--- src/rtl/sdram_burst_writer.sv ---
// SDRAM full-page burst write engine with configurable timing and zero-length requests.
// Define SDRAM_WR_PAGE_SPLIT_EN to split bursts at page boundaries with row/bank carry.
module sdram_burst_writer #(
    parameter int DQ_W  = 16,
    parameter int BA_W  = 2,
    parameter int ROW_W = 13,
    parameter int COL_W = 9,
    parameter int LEN_W = 10,
    parameter int T_RCD = 2,
    parameter int T_WR  = 2,
    parameter int T_RP  = 2
) (
    input  logic                        sys_clk,
    input  logic                        sys_rst,
    input  logic                        init_end,
    input  logic                        wr_en,
    input  logic [BA_W+ROW_W+COL_W-1:0] wr_addr,
    input  logic [LEN_W-1:0]            wr_burst_len,
    input  logic [DQ_W-1:0]             wr_data,
    output logic                        wr_fifo_rd_en,
    output logic                        wr_end,
    output logic                        wr_busy,
    output logic [3:0]                  write_cmd,
    output logic [BA_W-1:0]             write_ba,
    output logic [ROW_W-1:0]            write_addr,
    output logic                        wr_sdram_en,
    output logic [DQ_W-1:0]             wr_sdram_data
);

    localparam int TW = 8;
    localparam logic [3:0] CMD_NOP = 4'b0111;
    localparam logic [3:0] CMD_ACT = 4'b0011;
    localparam logic [3:0] CMD_WR  = 4'b0100;
    localparam logic [3:0] CMD_BST = 4'b0110;
    localparam logic [3:0] CMD_PRE = 4'b0010;
    localparam logic [ROW_W-1:0] A10 = ROW_W'(1024);

    typedef enum logic [3:0] {
        S_IDLE,
        S_ACT,
        S_TRCD,
        S_WR,
        S_DATA,
        S_BST,
        S_TWR,
        S_PRE,
        S_TRP,
        S_END
    } state_t;

    state_t             state_q, state_d;
    logic [BA_W-1:0]    bank_q, bank_d;
    logic [ROW_W-1:0]   row_q, row_d;
    logic [COL_W-1:0]   col_q, col_d;
    logic [LEN_W-1:0]   rem_q, rem_d;
    logic [LEN_W-1:0]   seg_q, seg_d;
    logic [TW-1:0]      tcnt_q, tcnt_d;
    logic [LEN_W-1:0]   seg_len;
    logic               pop;

    logic [3:0]         cmd_q, cmd_d;
    logic [BA_W-1:0]    ba_q, ba_d;
    logic [ROW_W-1:0]   addr_q, addr_d;
    logic               sd_en_q, sd_en_d;
    logic [DQ_W-1:0]    sd_data_q, sd_data_d;
    logic               end_q, end_d;
    logic               busy_q, busy_d;

`ifdef SDRAM_WR_PAGE_SPLIT_EN
    localparam int SW = (LEN_W > COL_W) ? LEN_W : COL_W + 1;
    logic [SW-1:0] room;
    logic [SW-1:0] rem_w;

    always_comb begin
        room    = SW'(2 ** COL_W) - SW'(col_q);
        rem_w   = SW'(rem_q);
        seg_len = (rem_w < room) ? rem_q : LEN_W'(room);
    end
`else
    always_comb begin
        seg_len = rem_q;
    end
`endif

    always_comb begin
        state_d = state_q;
        bank_d  = bank_q;
        row_d   = row_q;
        col_d   = col_q;
        rem_d   = rem_q;
        seg_d   = seg_q;
        tcnt_d  = tcnt_q;
        pop     = 1'b0;
        unique case (state_q)
            S_IDLE: begin
                if (init_end && wr_en) begin
                    {bank_d, row_d, col_d} = wr_addr;
                    rem_d   = wr_burst_len;
                    state_d = (wr_burst_len == '0) ? S_END : S_ACT;
                end
            end
            S_ACT: begin
                state_d = S_TRCD;
                tcnt_d  = TW'(T_RCD - 1);
            end
            S_TRCD: begin
                if (tcnt_q != '0) begin
                    tcnt_d = tcnt_q - 1'b1;
                end else begin
                    // Pop one cycle early so the first word lands with WRITE
                    state_d = S_WR;
                    pop     = 1'b1;
                    seg_d   = seg_len - 1'b1;
                    rem_d   = rem_q - seg_len;
                end
            end
            S_WR, S_DATA: begin
                if (seg_q != '0) begin
                    state_d = S_DATA;
                    pop     = 1'b1;
                    seg_d   = seg_q - 1'b1;
                end else begin
                    state_d = S_BST;
                end
            end
            S_BST: begin
                state_d = S_TWR;
                tcnt_d  = TW'(T_WR - 1);
            end
            S_TWR: begin
                if (tcnt_q != '0) begin
                    tcnt_d = tcnt_q - 1'b1;
                end else begin
                    state_d = S_PRE;
                end
            end
            S_PRE: begin
                state_d = S_TRP;
                tcnt_d  = TW'(T_RP - 1);
            end
            S_TRP: begin
                if (tcnt_q != '0) begin
                    tcnt_d = tcnt_q - 1'b1;
                end else if (rem_q != '0) begin
                    state_d = S_ACT;
`ifdef SDRAM_WR_PAGE_SPLIT_EN
                    col_d = '0;
                    if (row_q == '1) begin
                        row_d  = '0;
                        bank_d = bank_q + 1'b1;
                    end else begin
                        row_d = row_q + 1'b1;
                    end
`endif
                end else begin
                    state_d = S_END;
                end
            end
            S_END: begin
                state_d = S_IDLE;
            end
            default: begin
                state_d = S_IDLE;
            end
        endcase
    end

    // Registered outputs follow the state being entered
    always_comb begin
        cmd_d     = CMD_NOP;
        ba_d      = ba_q;
        addr_d    = '0;
        sd_en_d   = pop;
        sd_data_d = pop ? wr_data : '0;
        end_d     = (state_d == S_END);
        busy_d    = (state_d != S_IDLE);
        unique case (state_d)
            S_ACT: begin
                cmd_d  = CMD_ACT;
                ba_d   = bank_d;
                addr_d = row_d;
            end
            S_WR: begin
                cmd_d  = CMD_WR;
                ba_d   = bank_d;
                addr_d = ROW_W'(col_d);
            end
            S_BST: begin
                cmd_d = CMD_BST;
            end
            S_PRE: begin
                cmd_d  = CMD_PRE;
                addr_d = A10;
            end
            default: begin
                cmd_d = CMD_NOP;
            end
        endcase
    end

    always_ff @(posedge sys_clk) begin
        if (sys_rst) begin
            state_q   <= S_IDLE;
            bank_q    <= '0;
            row_q     <= '0;
            col_q     <= '0;
            rem_q     <= '0;
            seg_q     <= '0;
            tcnt_q    <= '0;
            cmd_q     <= CMD_NOP;
            ba_q      <= '0;
            addr_q    <= '0;
            sd_en_q   <= 1'b0;
            sd_data_q <= '0;
            end_q     <= 1'b0;
            busy_q    <= 1'b0;
        end else begin
            state_q   <= state_d;
            bank_q    <= bank_d;
            row_q     <= row_d;
            col_q     <= col_d;
            rem_q     <= rem_d;
            seg_q     <= seg_d;
            tcnt_q    <= tcnt_d;
            cmd_q     <= cmd_d;
            ba_q      <= ba_d;
            addr_q    <= addr_d;
            sd_en_q   <= sd_en_d;
            sd_data_q <= sd_data_d;
            end_q     <= end_d;
            busy_q    <= busy_d;
        end
    end

    assign wr_fifo_rd_en = pop & ~sys_rst;
    assign wr_end        = end_q;
    assign wr_busy       = busy_q;
    assign write_cmd     = cmd_q;
    assign write_ba      = ba_q;
    assign write_addr    = addr_q;
    assign wr_sdram_en   = sd_en_q;
    assign wr_sdram_data = sd_data_q;

endmodule

--- config.mk ---
export PLATFORM = asap7
export DESIGN_NAME = sdram_burst_writer
export DESIGN_NICKNAME = d
export VERILOG_FILES = /design/src/rtl/sdram_burst_writer.sv
export SDC_FILE = /design/constraint.sdc
export NUM_CORES = 1
export LEC_CHECK = 0
export BUFFER_PORTS_ARGS = -buffer_cell BUFx2_ASAP7_75t_R
export CAP_MARGIN = 10
export CORE_MARGIN = 2
export CORE_UTILIZATION = 30
export CORNER = TC
export CTS_CLUSTER_DIAMETER = 25
export DETAILED_ROUTE_END_ITERATION = 7
export PLACE_DENSITY_LB_ADDON = 0.25
export REMOVE_ABC_BUFFERS = 1
export SLEW_MARGIN = 20
export SYNTH_ARGS = -nofsm -noshare
export SYNTH_HDL_FRONTEND = slang
export SYNTH_SLANG_ARGS = --single-unit
--- constraint.sdc ---
# times in ps, capacitances in fF
create_clock -name sys_clk -period 509 [get_ports sys_clk]
set_input_delay 50.9 -clock sys_clk [delete_from_list [all_inputs] [get_ports sys_clk]]
set_output_delay 50.9 -clock sys_clk [all_outputs]
set_load 0.5 [all_outputs]
==> Yosys cells after proc, flatten, opt, wreduce, memory -nomap -nowiden <==
Index checks and enable logic that the tools add are counted.
{ "op_classes": {"add_sub_neg": 4, "eq_ne": 17, "mux": 27, "n_bitwise": 3, "n_reduce_logical": 18} }
{ "op_table": {"columns": ["cell", "count"], "rows": [
  ["two-way mux 10 bit", 4],
  ["one-hot mux 10 bit (2 select lines)", 2],
  ["one-hot mux 13 bit (3 select lines)", 1],
  ["one-hot mux 4 bit (8 select lines)", 1],
  ["two-way mux 13 bit", 2],
  ["equality test 4 x 3 -> 1 bit (second input constant)", 6],
  ["two-way mux 4 bit", 6],
  ["nonzero test 10 bit", 2],
  ["subtractor 10 x 1 -> 10 bit (second input constant)", 2],
  ["two-way mux 9 bit", 2],
  ["one-hot mux 8 bit (2 select lines)", 1],
  ["equality test 4 x 2 -> 1 bit (second input constant)", 3],
  ["one-hot mux 3 bit (4 select lines)", 1],
  ["logical NOT 10 bit", 1],
  ["subtractor 10 bit", 1],
  ["equality test 4 x 1 -> 1 bit (second input constant)", 2],
  ["equality test 4 bit (second input constant)", 2],
  ["two-way mux 8 bit", 1],
  ["nonzero test 8 bit", 1],
  ["subtractor 8 x 1 -> 8 bit (second input constant)", 1],
  ["!= test 2 bit (second input constant)", 3],
  ["AND reduction 3 bit", 2],
  ["nonzero test 2 bit", 3],
  ["OR reduction 2 bit", 3],
  ["other kinds (11)", 16]
]} }
{ "totals": {"reg_bits": 94, "out_inout_bits": 39, "word_cells": 83} }

==> Depth between registers and ports, before layout <==
Gate-level depths: netlist (run 1).
{ "depth": {"ltp_word": 6, "depth_mapped": 10} }

==> Worst setup path after synthesis (run 1) <==
No wires, ideal clock.
{ "synth_path": {"kind": "reg-to-reg", "start": "register state_q[1]", "end": "register seg_q[8]", "setup_time_ps": 19.9, "t_arrival_ps": 314.7, "t_required_ps": 489.1, "setup_slack_ps": 174.4, "stages_incl_launch_ff": 10, "n_path_buf": 2, "path_cell_list": "DFFHQNx1 INVx4 AOI21x1 OA33x2 OA211x2 BUFx6f AND4x1 BUFx6f AND4x1 OA31x2"} }
{ "synth_between": {"elab_chain_cells": 4, "word_cells_on_any_way": 9} }
{ "synth_lines": {"columns": ["element", "line", "source"], "rows": [
  ["from (decl)", "51", "state_t state_q, state_d;"],
  ["from (signal assigned)", "218", "state_q <= state_d;"],
  ["equality test 4 x 2 -> 1 bit / equality test 4 x 3 -> 1 bit (equally long branches)", "94", "unique case (state_q)"],
  ["OR reduction 2 bit", "94", null],
  ["!= test 2 bit (no line) / nonzero test 2 bit (equally long branches)", null, null],
  ["AND reduction 3 bit (no line)", null, null],
  ["to (signal assigned)", "223", "seg_q <= seg_d;"],
  ["to (decl)", "56", "logic [LEN_W-1:0] seg_q, seg_d;"]
]} }
Several ways; a longest one is shown, not always the timed one.
A chain may end at the register's enable or synchronous reset.

==> Worst setup path after layout (run 1) <==
{ "layout_path": {"start": "register state_q[0]", "end": "output wr_fifo_rd_en"} }
{ "layout_between": {"elab_chain_cells": 4, "word_cells_on_any_way": 6} }
{ "layout_lines": {"columns": ["element", "line", "source"], "rows": [
  ["equality test 4 x 2 -> 1 bit / equality test 4 x 3 -> 1 bit (equally long branches)", "94", null],
  ["OR reduction 2 bit", "94", null],
  ["one-hot mux 1 bit (2 select lines) (*)", "94", null],
  ["bitwise AND 1 bit (*)", "235", "assign wr_fifo_rd_en = pop & ~sys_rst;"],
  ["to (decl)", "20", "output logic wr_fifo_rd_en,"]
]} }
Every way passes the cells marked *; elsewhere a longest branch is shown, timed or not.

==> metrics.cfg, run 1 <==
[critical_path]
critical_path_required_ps = 458
endpoint_kind = output pin
critPathKind = register to output pin
cp_data_arrival_time_ps = 375
ff2ff_setup_slack_ps = 119
reg2reg_from = state_q[0]$_SDFF_PP0_
rr_worst_depth = 6
crit_slowest_cell = DFFHQNx1
cp_max_fo = 14
r2r_end = seg_q[8]$_SDFFE_PP0P_
crit_chain = AOI21x1, OR3x2, AO22x2, NOR2x1, BUFx2
slowest_delay_ps = 104
start_kind = register

[clocking]
cts_resized = 0
insertion_delay_ps = 66
h-tree-depth = 3
cts_sinks = 93
root_buffer = BUFx4
clk_pin_slew_ps = 30
cts_buffer_depth = 2
numCtsBuffers = 9
cts_setup_buffers = 0
cts_tree = built

[outcome]
status = finished, final reports clean

[power_and_ir_drop]
pwr-share-seq = 0.422
pwr-share-clk = 0.162
peakVddDrop_v = 0.00275
power.switching_mw = 0.282
combinationalPowerShare = 0.416
netSwitchingFraction = 0.355
intPower_mw = 0.513
power.leakage_nw = 64.0
power.density_nw_per_um2 = 11200

[sta]
whs_ps = 13.2
finalSetupViolCount = 0
setup_slack_ps = 83.0
relSlewSlack = 0.501
min_period_ps = 426
max_freq_ghz = 2.35
worst_pin_slew_ps = 160
rsz0062_at_grt = false
fin_skew_ps = 5.10
hold_violations = 0
drv_slew = 0
finalCritPeriodShare = 0.837

[global_routing]
gr-total-overflow = 0
grt_start_max_net_pins = 35
track_usage = 0.0459
grt_pass1_wl_um = 2020
grt_pass1_vias = 3921

[synth]
synth_comb_area_leader = simple AND/OR/NAND/NOR gates
seq_area_frac_synth = 0.439
synth_cells = 460
synth_compound_gate_area_share = 0.218
yosys.cell_types.count = 42
synthAdderAreaFrac = 0
ys_ff_latch = 93
netlist_area_um2 = 61.8
postSynthAreaPerCell_um2 = 0.134
synth_ff_type = DFFHQNx1
synth-xor-area-share = 0.0156
synth-simple-area-share = 0.226
synth_top_area_share = 0.439
synth.area.top_cells = DFFHQNx1 44%, OA211x2 7.9%, AND2x2 6.4%
yosys_warnings = 1
yosys.area.top_type = DFFHQNx1
postSynth.asyncResetShare = 0

[min_path]
hp-start = sys_rst
min_to = write_addr[10]$_SDFF_PP0_
hold_path_class = input pin to register
whs_path_depth = 2

[die]
rows = 52
die_area_um2 = 337
fp.coreArea_um2 = 200
die_x_um = 18.4
io-pin-count = 93
dieHeight_um = 18.4
initial_core_util = 0.309

[detailed_routing]
drtIter0Drc = 83
drcViolationCount = 0
routed_via_density = 6.34
totalWireLength_um = 1300
dr.pass1.iters = 3
vias = 4136
drtAntennaViolNets = 0
wl_per_cell_um = 1.99

[place]
place_area_um2 = 68.2
io_buffers = 91
pre_cts_ws_ps = 125
gp_congestion = 0.547
hpwl_um = 992

[job]
cap_viol_max_count = 0

[final_layout]
fin_nets = 597
n_antenna_cell = 0
final_area_um2 = 71.4
final_common_cell = BUFx2
drive_gt1_frac = 0.484
n_fill_cell = 937
syn2layout_area_growth_pct = 15.5
final_cell_mix = 107 x BUFx2, 93 x DFFHQNx1, 56 x INVx1

area by class of cell:
type | instances | area (um2) | share of cell area
multi-input combinational | 268 | 28.4 | 0.398
inverter | 58 | 2.60 | 0.0364
clock buffer | 11 | 1.24 | 0.0174
timing repair buffer | 112 | 8.24 | 0.115
tie | 1 | 0.0437 | 0.000613
sequential | 93 | 27.1 | 0.380
tap | 104 | 3.03 | 0.0425
clock inverter | 5 | 0.700 | 0.00981
power by group through the flow:
stage	Sequential [mW]	Combinational [mW]	Clock, mW
floorplan	0.340	0.268	0
global placement	0.346	0.329	0
detailed placement	0.346	0.331	0
CTS	0.336	0.334	0.132
global route	0.339	0.350	0.139
finish	0.336	0.331	0.129
worst max path at each step:
| stage | start | end | slack, ps | cells past startpoint |
|---|---|---|---|---|
| after floorplan | state_q[3]$_SDFF_PP0_ | write_addr[0]$_SDFF_PP0_ | -15 | 7 |
| after global placement | state_q[0]$_SDFF_PP0_ | seg_q[8]$_SDFFE_PP0P_ | 130 | 6 |
| after detailed placement | state_q[0]$_SDFF_PP0_ | seg_q[8]$_SDFFE_PP0P_ | 125 | 6 |
| after CTS | state_q[0]$_SDFF_PP0_ | wr_fifo_rd_en | 81 | 6 |
| after global routing | state_q[3]$_SDFF_PP0_ | wr_fifo_rd_en | 62 | 6 |
| final | state_q[0]$_SDFF_PP0_ | wr_fifo_rd_en | 83 | 5 |
critical path, delay by kind of cell (launching register included):
kind / cells / cell delay [ps]
flip-flops: 1 / 104
AO/OA/AOI/OAI: 2 / 102
AND/OR/NAND/NOR: 2 / 75
buffers and inverters: 1 / 23
repair_timing:
action,4_1_cts,5_1_grt
endpoints found under the setup margin,0,0
hold endpoints to repair,16,0
hold buffers,16,0
through the flow:
step	cells	utilization	setup TNS (ps)	power, mW
2_1_floorplan	420	-	-141	0.608
3_3_place_gp	620	0.341	0	0.675
3_5_place_dp	620	0.341	0	0.676
4_1_cts	652	0.356	0	0.802
5_1_grt	652	0.356	0	0.827
6_report	652	0.356	0	0.796
kinds of logic after synthesis:
group           count (synthesis)
compound gates                111
xor+xnor                        6
buf+inv                        98
flops                          93
other cells                     1
simple gates                  151
flip-flops by register name, indices dropped and copies added (netlist names), 3 cells and up:
register	cells
state_q	4
col_q	9
rem_q	10
write_cmd	3
seg_q	10
tcnt_q	8
wr_sdram_data	16
row_q	13
write_addr	13
routing by layer:
layer	routed length [um]	global-route usage	share of wire
M2	554	0.103	0.43
M3	574	0.0834	0.44
M4	88	0.0161	0.068
M5	80	0.0236	0.062
M6	0	0	0
M7	0	0	0
synth_stat cells (all sizes together), types with 4 or more instances:
cell type  instances
AND2              45
AOI211             4
AND5               5
NOR2              17
INV               58
OA211             42
OA21              18
BUF               40
DFFHQN            93
OR4                7
AO22              17
AND4              11
OR3               11
AOI21              8
AND3               9
OR2                5
AO21              11
NAND2             39
No activity file was read; power rests on OpenSTA's default activity.
==> run 2: changes to the inputs <==
ABC_AREA = 1   (was not set)
clock period = 390 ps   (was 509 ps; I/O delays follow)
==> run 2 against run 1 <==
Against the previous run: die area is 4.2% higher; synthesized area is 5.4% higher; clock-buffer cell count is 1 higher; first-iteration DRC count is 18% lower; sequential share of layout area is 3.3 points lower; sequential power is 1% lower; worst setup slack worse by 69 ps; wire length is 4.0% higher; clock skew is 1.2 ps lower; via count is 7.1% higher; cell count is 14% higher; clock power is 24% higher; highest routed layer unchanged.
==> metrics.cfg, run 2 <==
[synth]
synth_top_area_share = 0.416  ; was 0.439
postSynth.asyncResetShare = 0  ; unchanged
yosys.cell_types.count = 33  ; was 42
synth_ff_type = DFFHQNx1  ; unchanged
yosys_warnings = 1  ; unchanged
netlist_area_um2 = 65.1  ; was 61.8 um2
yosys.area.top_type = DFFHQNx1  ; unchanged
ys_ff_latch = 93  ; unchanged
synthTopCellsByCount = 93 x DFFHQNx1, 73 x INVx1, 44 x AO21x1, 44 x NOR2x1, 42 x AND2x2  ; was 93 x DFFHQNx1, 56 x INVx1, 45 x AND2x2, 42 x OA211x2, 38 x NAND2x1
synth_cells = 503  ; was 460
seq_area_frac_synth = 0.416  ; was 0.439
postSynthAreaPerCell_um2 = 0.129  ; was 0.134 um2
yosys.cell_count.top_type = DFFHQNx1  ; unchanged
synth.area.top_cells = DFFHQNx1 42%, AO21x1 5.9%, NOR2x1 5.9%  ; was DFFHQNx1 44%, OA211x2 7.9%, AND2x2 6.4%

[critical_path]
critPathKind = register to output pin  ; unchanged
crit_family = simple AND/OR/NAND/NOR gates  ; was flip-flops
cp_data_arrival_time_ps = 337  ; was 375 ps
reg2reg_from = tcnt_q[1]$_SDFFE_PP0P_  ; was state_q[0]$_SDFF_PP0_
cp_max_fo = 4  ; was 14
slowest_delay_ps = 64  ; was 104 ps
rr_worst_depth = 13  ; was 6
path_buf_inv = 1  ; unchanged
start_kind = register  ; unchanged
crit_cells = 11  ; was 5
crit_slowest_cell = DFFHQNx1  ; unchanged
critical_path_required_ps = 351  ; was 458 ps
endpoint_kind = output pin  ; unchanged
crit_start = tcnt_q[1]$_SDFFE_PP0P_  ; was state_q[0]$_SDFF_PP0_
crit_chain = NAND2x2, NOR2x1, NAND2x1, OR2x6, NOR2x2, NAND2x2, NOR2x2, NAND2x1, AOI21x1, AND2x2, BUFx3  ; was AOI21x1, OR3x2, AO22x2, NOR2x1, BUFx2

[final_layout]
final_area_um2 = 78.1  ; was 71.4 um2
n_antenna_cell = 0  ; unchanged
largest_reg_flops = 16  ; unchanged
final_cell_mix = 126 x BUFx2, 93 x DFFHQNx1, 73 x INVx1  ; was 107 x BUFx2, 93 x DFFHQNx1, 56 x INVx1
fin_nets = 684  ; was 597
syn2layout_area_growth_pct = 20.0  ; was 15.5%
final_common_cell = BUFx2  ; unchanged
drive_gt1_frac = 0.370  ; was 0.484

[detailed_routing]
totalWireLength_um = 1350  ; was 1300 um
dr.pass1.iters = 3  ; unchanged
vias = 4430  ; was 4136
drcViolationCount = 0  ; unchanged
drtIter0Drc = 68  ; was 83
drtAntennaViolNets = 0  ; unchanged
routed_via_density = 5.98  ; was 6.34
wl_per_cell_um = 1.82  ; was 1.99 um

[sta]
rsz0062_at_grt = true  ; was false
hold_violations = 0  ; unchanged
min_period_ps = 376
setup_tns_ps = 0  ; unchanged
fin_skew_ps = 3.87  ; was 5.10 ps
max_freq_ghz = 2.66
worst_pin_slew_ps = 132  ; was 160 ps
finalCritPeriodShare = 0.964
finalSetupViolCount = 0  ; unchanged
drv_slew = 0  ; unchanged
relSlewSlack = 0.588  ; was 0.501

[outcome]
status = finished, final reports clean  ; unchanged

[die]
die_area_um2 = 351  ; was 337 um2
dieHeight_um = 18.7  ; was 18.4 um
die_x_um = 18.7  ; was 18.4 um
rows = 53  ; was 52
fp.coreArea_um2 = 209  ; was 200 um2
initial_core_util = 0.311  ; was 0.309
io-pin-count = 93  ; unchanged

[clocking]
h-tree-depth = 3  ; unchanged
cts_sinks = 93  ; unchanged
root_buffer = BUFx4  ; unchanged
cts_buffer_depth = 2  ; unchanged
numCtsBuffers = 9  ; unchanged
insertion_delay_ps = 66  ; about the same
cts_tree = built  ; unchanged
clk_pin_slew_ps = 29  ; was 30 ps

[min_path]
whs_path_depth = 3  ; was 2
hp-start = wr_burst_len[7]  ; was sys_rst
hold_path_class = input pin to register  ; unchanged

[global_routing]
gr-total-overflow = 0  ; unchanged
grt_pass1_vias = 4341  ; was 3921
track_usage = 0.0475  ; was 0.0459
grt_pass1_wl_um = 2130  ; was 2020 um
grt_start_max_net_pins = 49  ; was 35

[place]
gp_congestion = 0.517  ; was 0.547
hpwl_um = 1030  ; was 992 um
place_area_um2 = 73.5  ; was 68.2 um2
io_buffers = 91  ; unchanged

[job]
cap_viol_max_count = 0  ; unchanged

[power_and_ir_drop]
peakVddDrop_v = 0.00207  ; was 0.00275 V
power.leakage_nw = 70.4  ; was 64.0 nW
power.density_nw_per_um2 = 9000  ; was 11200 nW/um2

## run 2: worst paths after layout
path	slack, ps	end
min	9	rem_q[7]$_SDFFE_PP0P_
min reg2reg	58	seg_q[2]$_SDFFE_PP0P_
max reg2reg	24	write_addr[8]$_SDFF_PP0_
max	14	wr_fifo_rd_en
## run 2: layout make-up
cell class | instances | area [um2]
Fill cell | 1040 | 131
Sequential cell | 93 | 27.1
Tie cell | 1 | 0.0437
Clock inverter | 4 | 0.379
Clock buffer | 12 | 1.22
Inverter | 76 | 3.40
Timing Repair Buffer | 143 | 10.9
Multi-Input combinational cell | 306 | 32.0
Tap cell | 106 | 3.09
## run 2: cells by family (layout without fill, tap and decap cells)
family / after synthesis / count (layout) / synth area share
AO/OA/AOI/OAI: 105 / 105 / 0.170
other: 1 / 1 / 0.000672
AND/OR/NAND/NOR: 194 / 194 / 0.305
flip-flops: 93 / 93 / 0.416
buffers and inverters: 103 / 235 / 0.0916
XOR/XNOR: 7 / 7 / 0.0172
## run 2: per-layer routing
| metal | vias up | track usage | wire (um) |
|---|---|---|---|
| M6 | 0 | 0 | 0 |
| M4 | 70 | 0.0273 | 137 |
| M7 | - | 0 | 0 |
| M2 | 2309 | 0.0955 | 523 |
| M1 | 1849 | - | - |
| M5 | 0 | 0.0190 | 87 |
| M3 | 202 | 0.0915 | 602 |
## run 2: what timing repair did
action / in CTS / in global routing
pin swaps: 1 / 6
gates resized for setup: 0 / 1
endpoints found under the hold margin: 19 / 4
hold buffers: 31 / 4
setup buffers: 3 / 2
setup endpoints to repair: 1 / 1
## run 2: report_power, final
part           total (mW)  switching (mW)  internal, mW
sequential          0.331          0.0131         0.318
clock               0.160           0.101        0.0595
combinational       0.211           0.116        0.0950
## run 2: worst register-to-register path: stages (launching register included)
cell and delay, ps:
DFFHQNx1 64, NAND2x2 21, NOR2x1 13, NAND2x1 22, OR2x6 29, NOR2x2 12, NAND2x2 23, NOR2x2 15
BUFx3 24, AOI21x1 24, NOR3x2 21, BUFx3 45, NAND3x1 36, AOI21x1 12
## run 2: stage by stage
| stage | hold WS, ps | power, mW | instances | setup WS [ps] | utilization |
|---|---|---|---|---|---|
| finish | 9.12 | 0.703 | 741 | 14.1 | 0.373 |
| global route | 4.46 | 0.729 | 741 | -2.18 | 0.373 |
| CTS | 0.381 | 0.707 | 735 | 8.30 | 0.371 |
| detailed placement | 59.6 | 0.545 | 685 | 28.9 | 0.351 |
| global placement | 59.5 | 0.543 | 685 | 35.0 | 0.351 |
| floorplan | 33.7 | 0.500 | 476 | -48.9 | - |
==> run 3: changes to the inputs <==
PLACE_DENSITY = 0.5   (was not set)
PLACE_DENSITY_LB_ADDON = not set   (was 0.25)
==> run 3 against run 2 <==
Against the previous run: wire length grew 2.0%; maximum frequency decreased by 0.59%; largest cell class unchanged; first-iteration DRC count is 1.5% higher; clock power is 34% higher; critical endpoint unchanged; flip-flop and latch count unchanged; largest power group unchanged; global-route usage increased by 0.088 points; sequential power about the same; core utilization grew 0.43 points; cell count up 0.27%; worst hold slack lost 0.64 ps; die area unchanged.
==> metrics.cfg, run 3 (synthesis results as in run 2) <==
[final_layout]
n_fill_cell = 1051  ; was 1040
drive_gt1_frac = 0.374  ; was 0.370
fin_nets = 686  ; was 684
final_area_um2 = 79.0  ; was 78.1 um2
largest_reg_flops = 16  ; unchanged
n_antenna_cell = 0  ; unchanged
final_common_cell = BUFx2  ; unchanged
final_cell_mix = 126 x BUFx2, 92 x DFFHQNx1, 73 x INVx1  ; was 126 x BUFx2, 93 x DFFHQNx1, 73 x INVx1
utilization = 0.377  ; was 0.373
syn2layout_area_growth_pct = 21.3  ; was 20.0%

[global_routing]
grt_start_max_net_pins = 37  ; was 49
m3_usage = 0.0914  ; was 0.0915
grtUsagem4 = 0.0263  ; was 0.0273
grt_pass1_wl_um = 2160  ; was 2130 um
track_usage = 0.0484  ; was 0.0475
top_usage_layer = M2  ; unchanged
grt_pass1_vias = 4316  ; was 4341
m2_usage = 0.0981  ; was 0.0955
gr-total-overflow = 0  ; unchanged

[outcome]
status = finished, final reports clean  ; unchanged

[die]
die_x_um = 18.7  ; unchanged
initial_core_util = 0.311  ; unchanged
die_area_um2 = 351  ; unchanged
rows = 53  ; unchanged
dieHeight_um = 18.7  ; unchanged
fp.coreArea_um2 = 209  ; unchanged
io-pin-count = 93  ; unchanged

[sta]
relSlewSlack = 0.618  ; was 0.588
hold_violations = 0  ; unchanged
finalCritPeriodShare = 0.970  ; was 0.964
max_freq_ghz = 2.64  ; was 2.66 GHz
min_period_ps = 378  ; was 376 ps
worst_pin_slew_ps = 122  ; was 132 ps
finalSetupViolCount = 0  ; unchanged
fin_skew_ps = 4.50  ; was 3.87 ps
drv_slew = 0  ; unchanged
setup_slack_ps = 11.8  ; was 14.1 ps
whs_ps = 8.48  ; was 9.12 ps
rsz0062_at_grt = true  ; unchanged

[place]
pre_cts_ws_ps = 23.6  ; was 28.9 ps
gp_congestion = 0.527  ; was 0.517
place_area_um2 = 73.4  ; was 73.5 um2
hpwl_um = 1070  ; was 1030 um
io_buffers = 91  ; unchanged

[critical_path]
endpoint_kind = output pin  ; unchanged
start_kind = register  ; unchanged
critical_path_required_ps = 351  ; about the same
cp_max_fo = 3  ; was 4
critPathKind = register to output pin  ; unchanged
cp_data_arrival_time_ps = 339  ; was 337 ps

[clocking]
root_buffer = BUFx4  ; unchanged
h-tree-depth = 3  ; unchanged
cts_sinks = 93  ; unchanged
numCtsBuffers = 9  ; unchanged
cts_tree = built  ; unchanged
insertion_delay_ps = 66  ; about the same
clk_pin_slew_ps = 29  ; about the same
cts_buffer_depth = 2  ; unchanged

[detailed_routing]
totalWireLength_um = 1380  ; was 1350 um
drcViolationCount = 0  ; unchanged
dr.pass1.iters = 3  ; unchanged
drtAntennaViolNets = 0  ; unchanged
routed_via_density = 5.89  ; was 5.98
vias = 4373  ; was 4430
wl_per_cell_um = 1.85  ; was 1.82 um
drtIter0Drc = 69  ; was 68

[power_and_ir_drop]
power.switching_mw = 0.231  ; was 0.230 mW
peakVddDrop_v = 0.00258  ; was 0.00207 V
combinationalPowerShare = 0.281  ; was 0.301
netSwitchingFraction = 0.304  ; was 0.328
pwr-share-clk = 0.281  ; was 0.228
power.leakage_nw = 72.0  ; was 70.4 nW
power.density_nw_per_um2 = 9610  ; was 9000 nW/um2
intPower_mw = 0.529  ; was 0.473 mW
pwr-share-seq = 0.438  ; was 0.471

[job]
cap_viol_max_count = 0  ; unchanged

[min_path]
hold_path_class = input pin to register  ; unchanged

run 3: metal layers:
metal,routed length [um],vias up,part of all wire
M2,533,2261,0.39
M6,0,0,0
M4,129,72,0.094
M5,90,0,0.065
M1,-,1853,-
M3,625,187,0.45
M7,0,-,0
run 3: worst max-delay path, cell delays in order (launching register included):
cell and delay (ps):
DFFHQNx1 65, NAND2x2 21, NOR2x1 14, NAND2x1 22, OR2x6 28, NOR2x2 12
NAND2x2 18, NOR2x2 18, NAND2x1 19, AOI21x1 15, AND2x2 23, BUFx3 17
run 3: power by group through the flow:
stage	combinational (mW)	sequential, mW	clock, mW
6_report	0.213	0.332	0.214
5_1_grt	0.225	0.334	0.226
4_1_cts	0.207	0.332	0.218
3_5_place_dp	0.198	0.345	0
3_3_place_gp	0.198	0.345	0
2_1_floorplan	0.157	0.343	0
run 3: timing repair:
item                                    CTS  global route
endpoints found under the setup margin    1             1
resized for setup                         1             1
endpoints found under the hold margin    17            11
setup buffers                             3             4
pin swaps                                 2             6
hold buffers                             24            11
run 3: stage by stage:
stage,power (mW),setup TNS (ps),cells
6_report,0.759,0,743
5_1_grt,0.784,-5.03,743
4_1_cts,0.757,0,728
3_5_place_dp,0.543,0,685
3_3_place_gp,0.543,0,685
2_1_floorplan,0.500,-596,476
run 3: cell type report:
cell class	instances	area, um2	area share
multi-input combinational	306	32.0	0.405
timing repair buffer	145	11.0	0.139
clock buffer	14	2.19	0.0277
tie	1	0.0437	0.000554
tap	106	3.09	0.0391
sequential	93	27.1	0.343
clock inverter	2	0.190	0.00240
inverter	76	3.40	0.0430
run 3: path summary, 6_finish.rpt:
check | start | to | slack (ps) | cells past startpoint
hold reg to reg | seg_q[4]$_SDFFE_PP0P_ | seg_q[4]$_SDFFE_PP0P_ | 60 | 1
setup / recovery | tcnt_q[1]$_SDFFE_PP0P_ | wr_fifo_rd_en | 12 | 11
hold / removal | wr_burst_len[6] | rem_q[6]$_SDFFE_PP0P_ | 8 | 3
setup reg to reg | tcnt_q[2]$_SDFFE_PP0P_ | write_addr[8]$_SDFF_PP0_ | 24 | 11
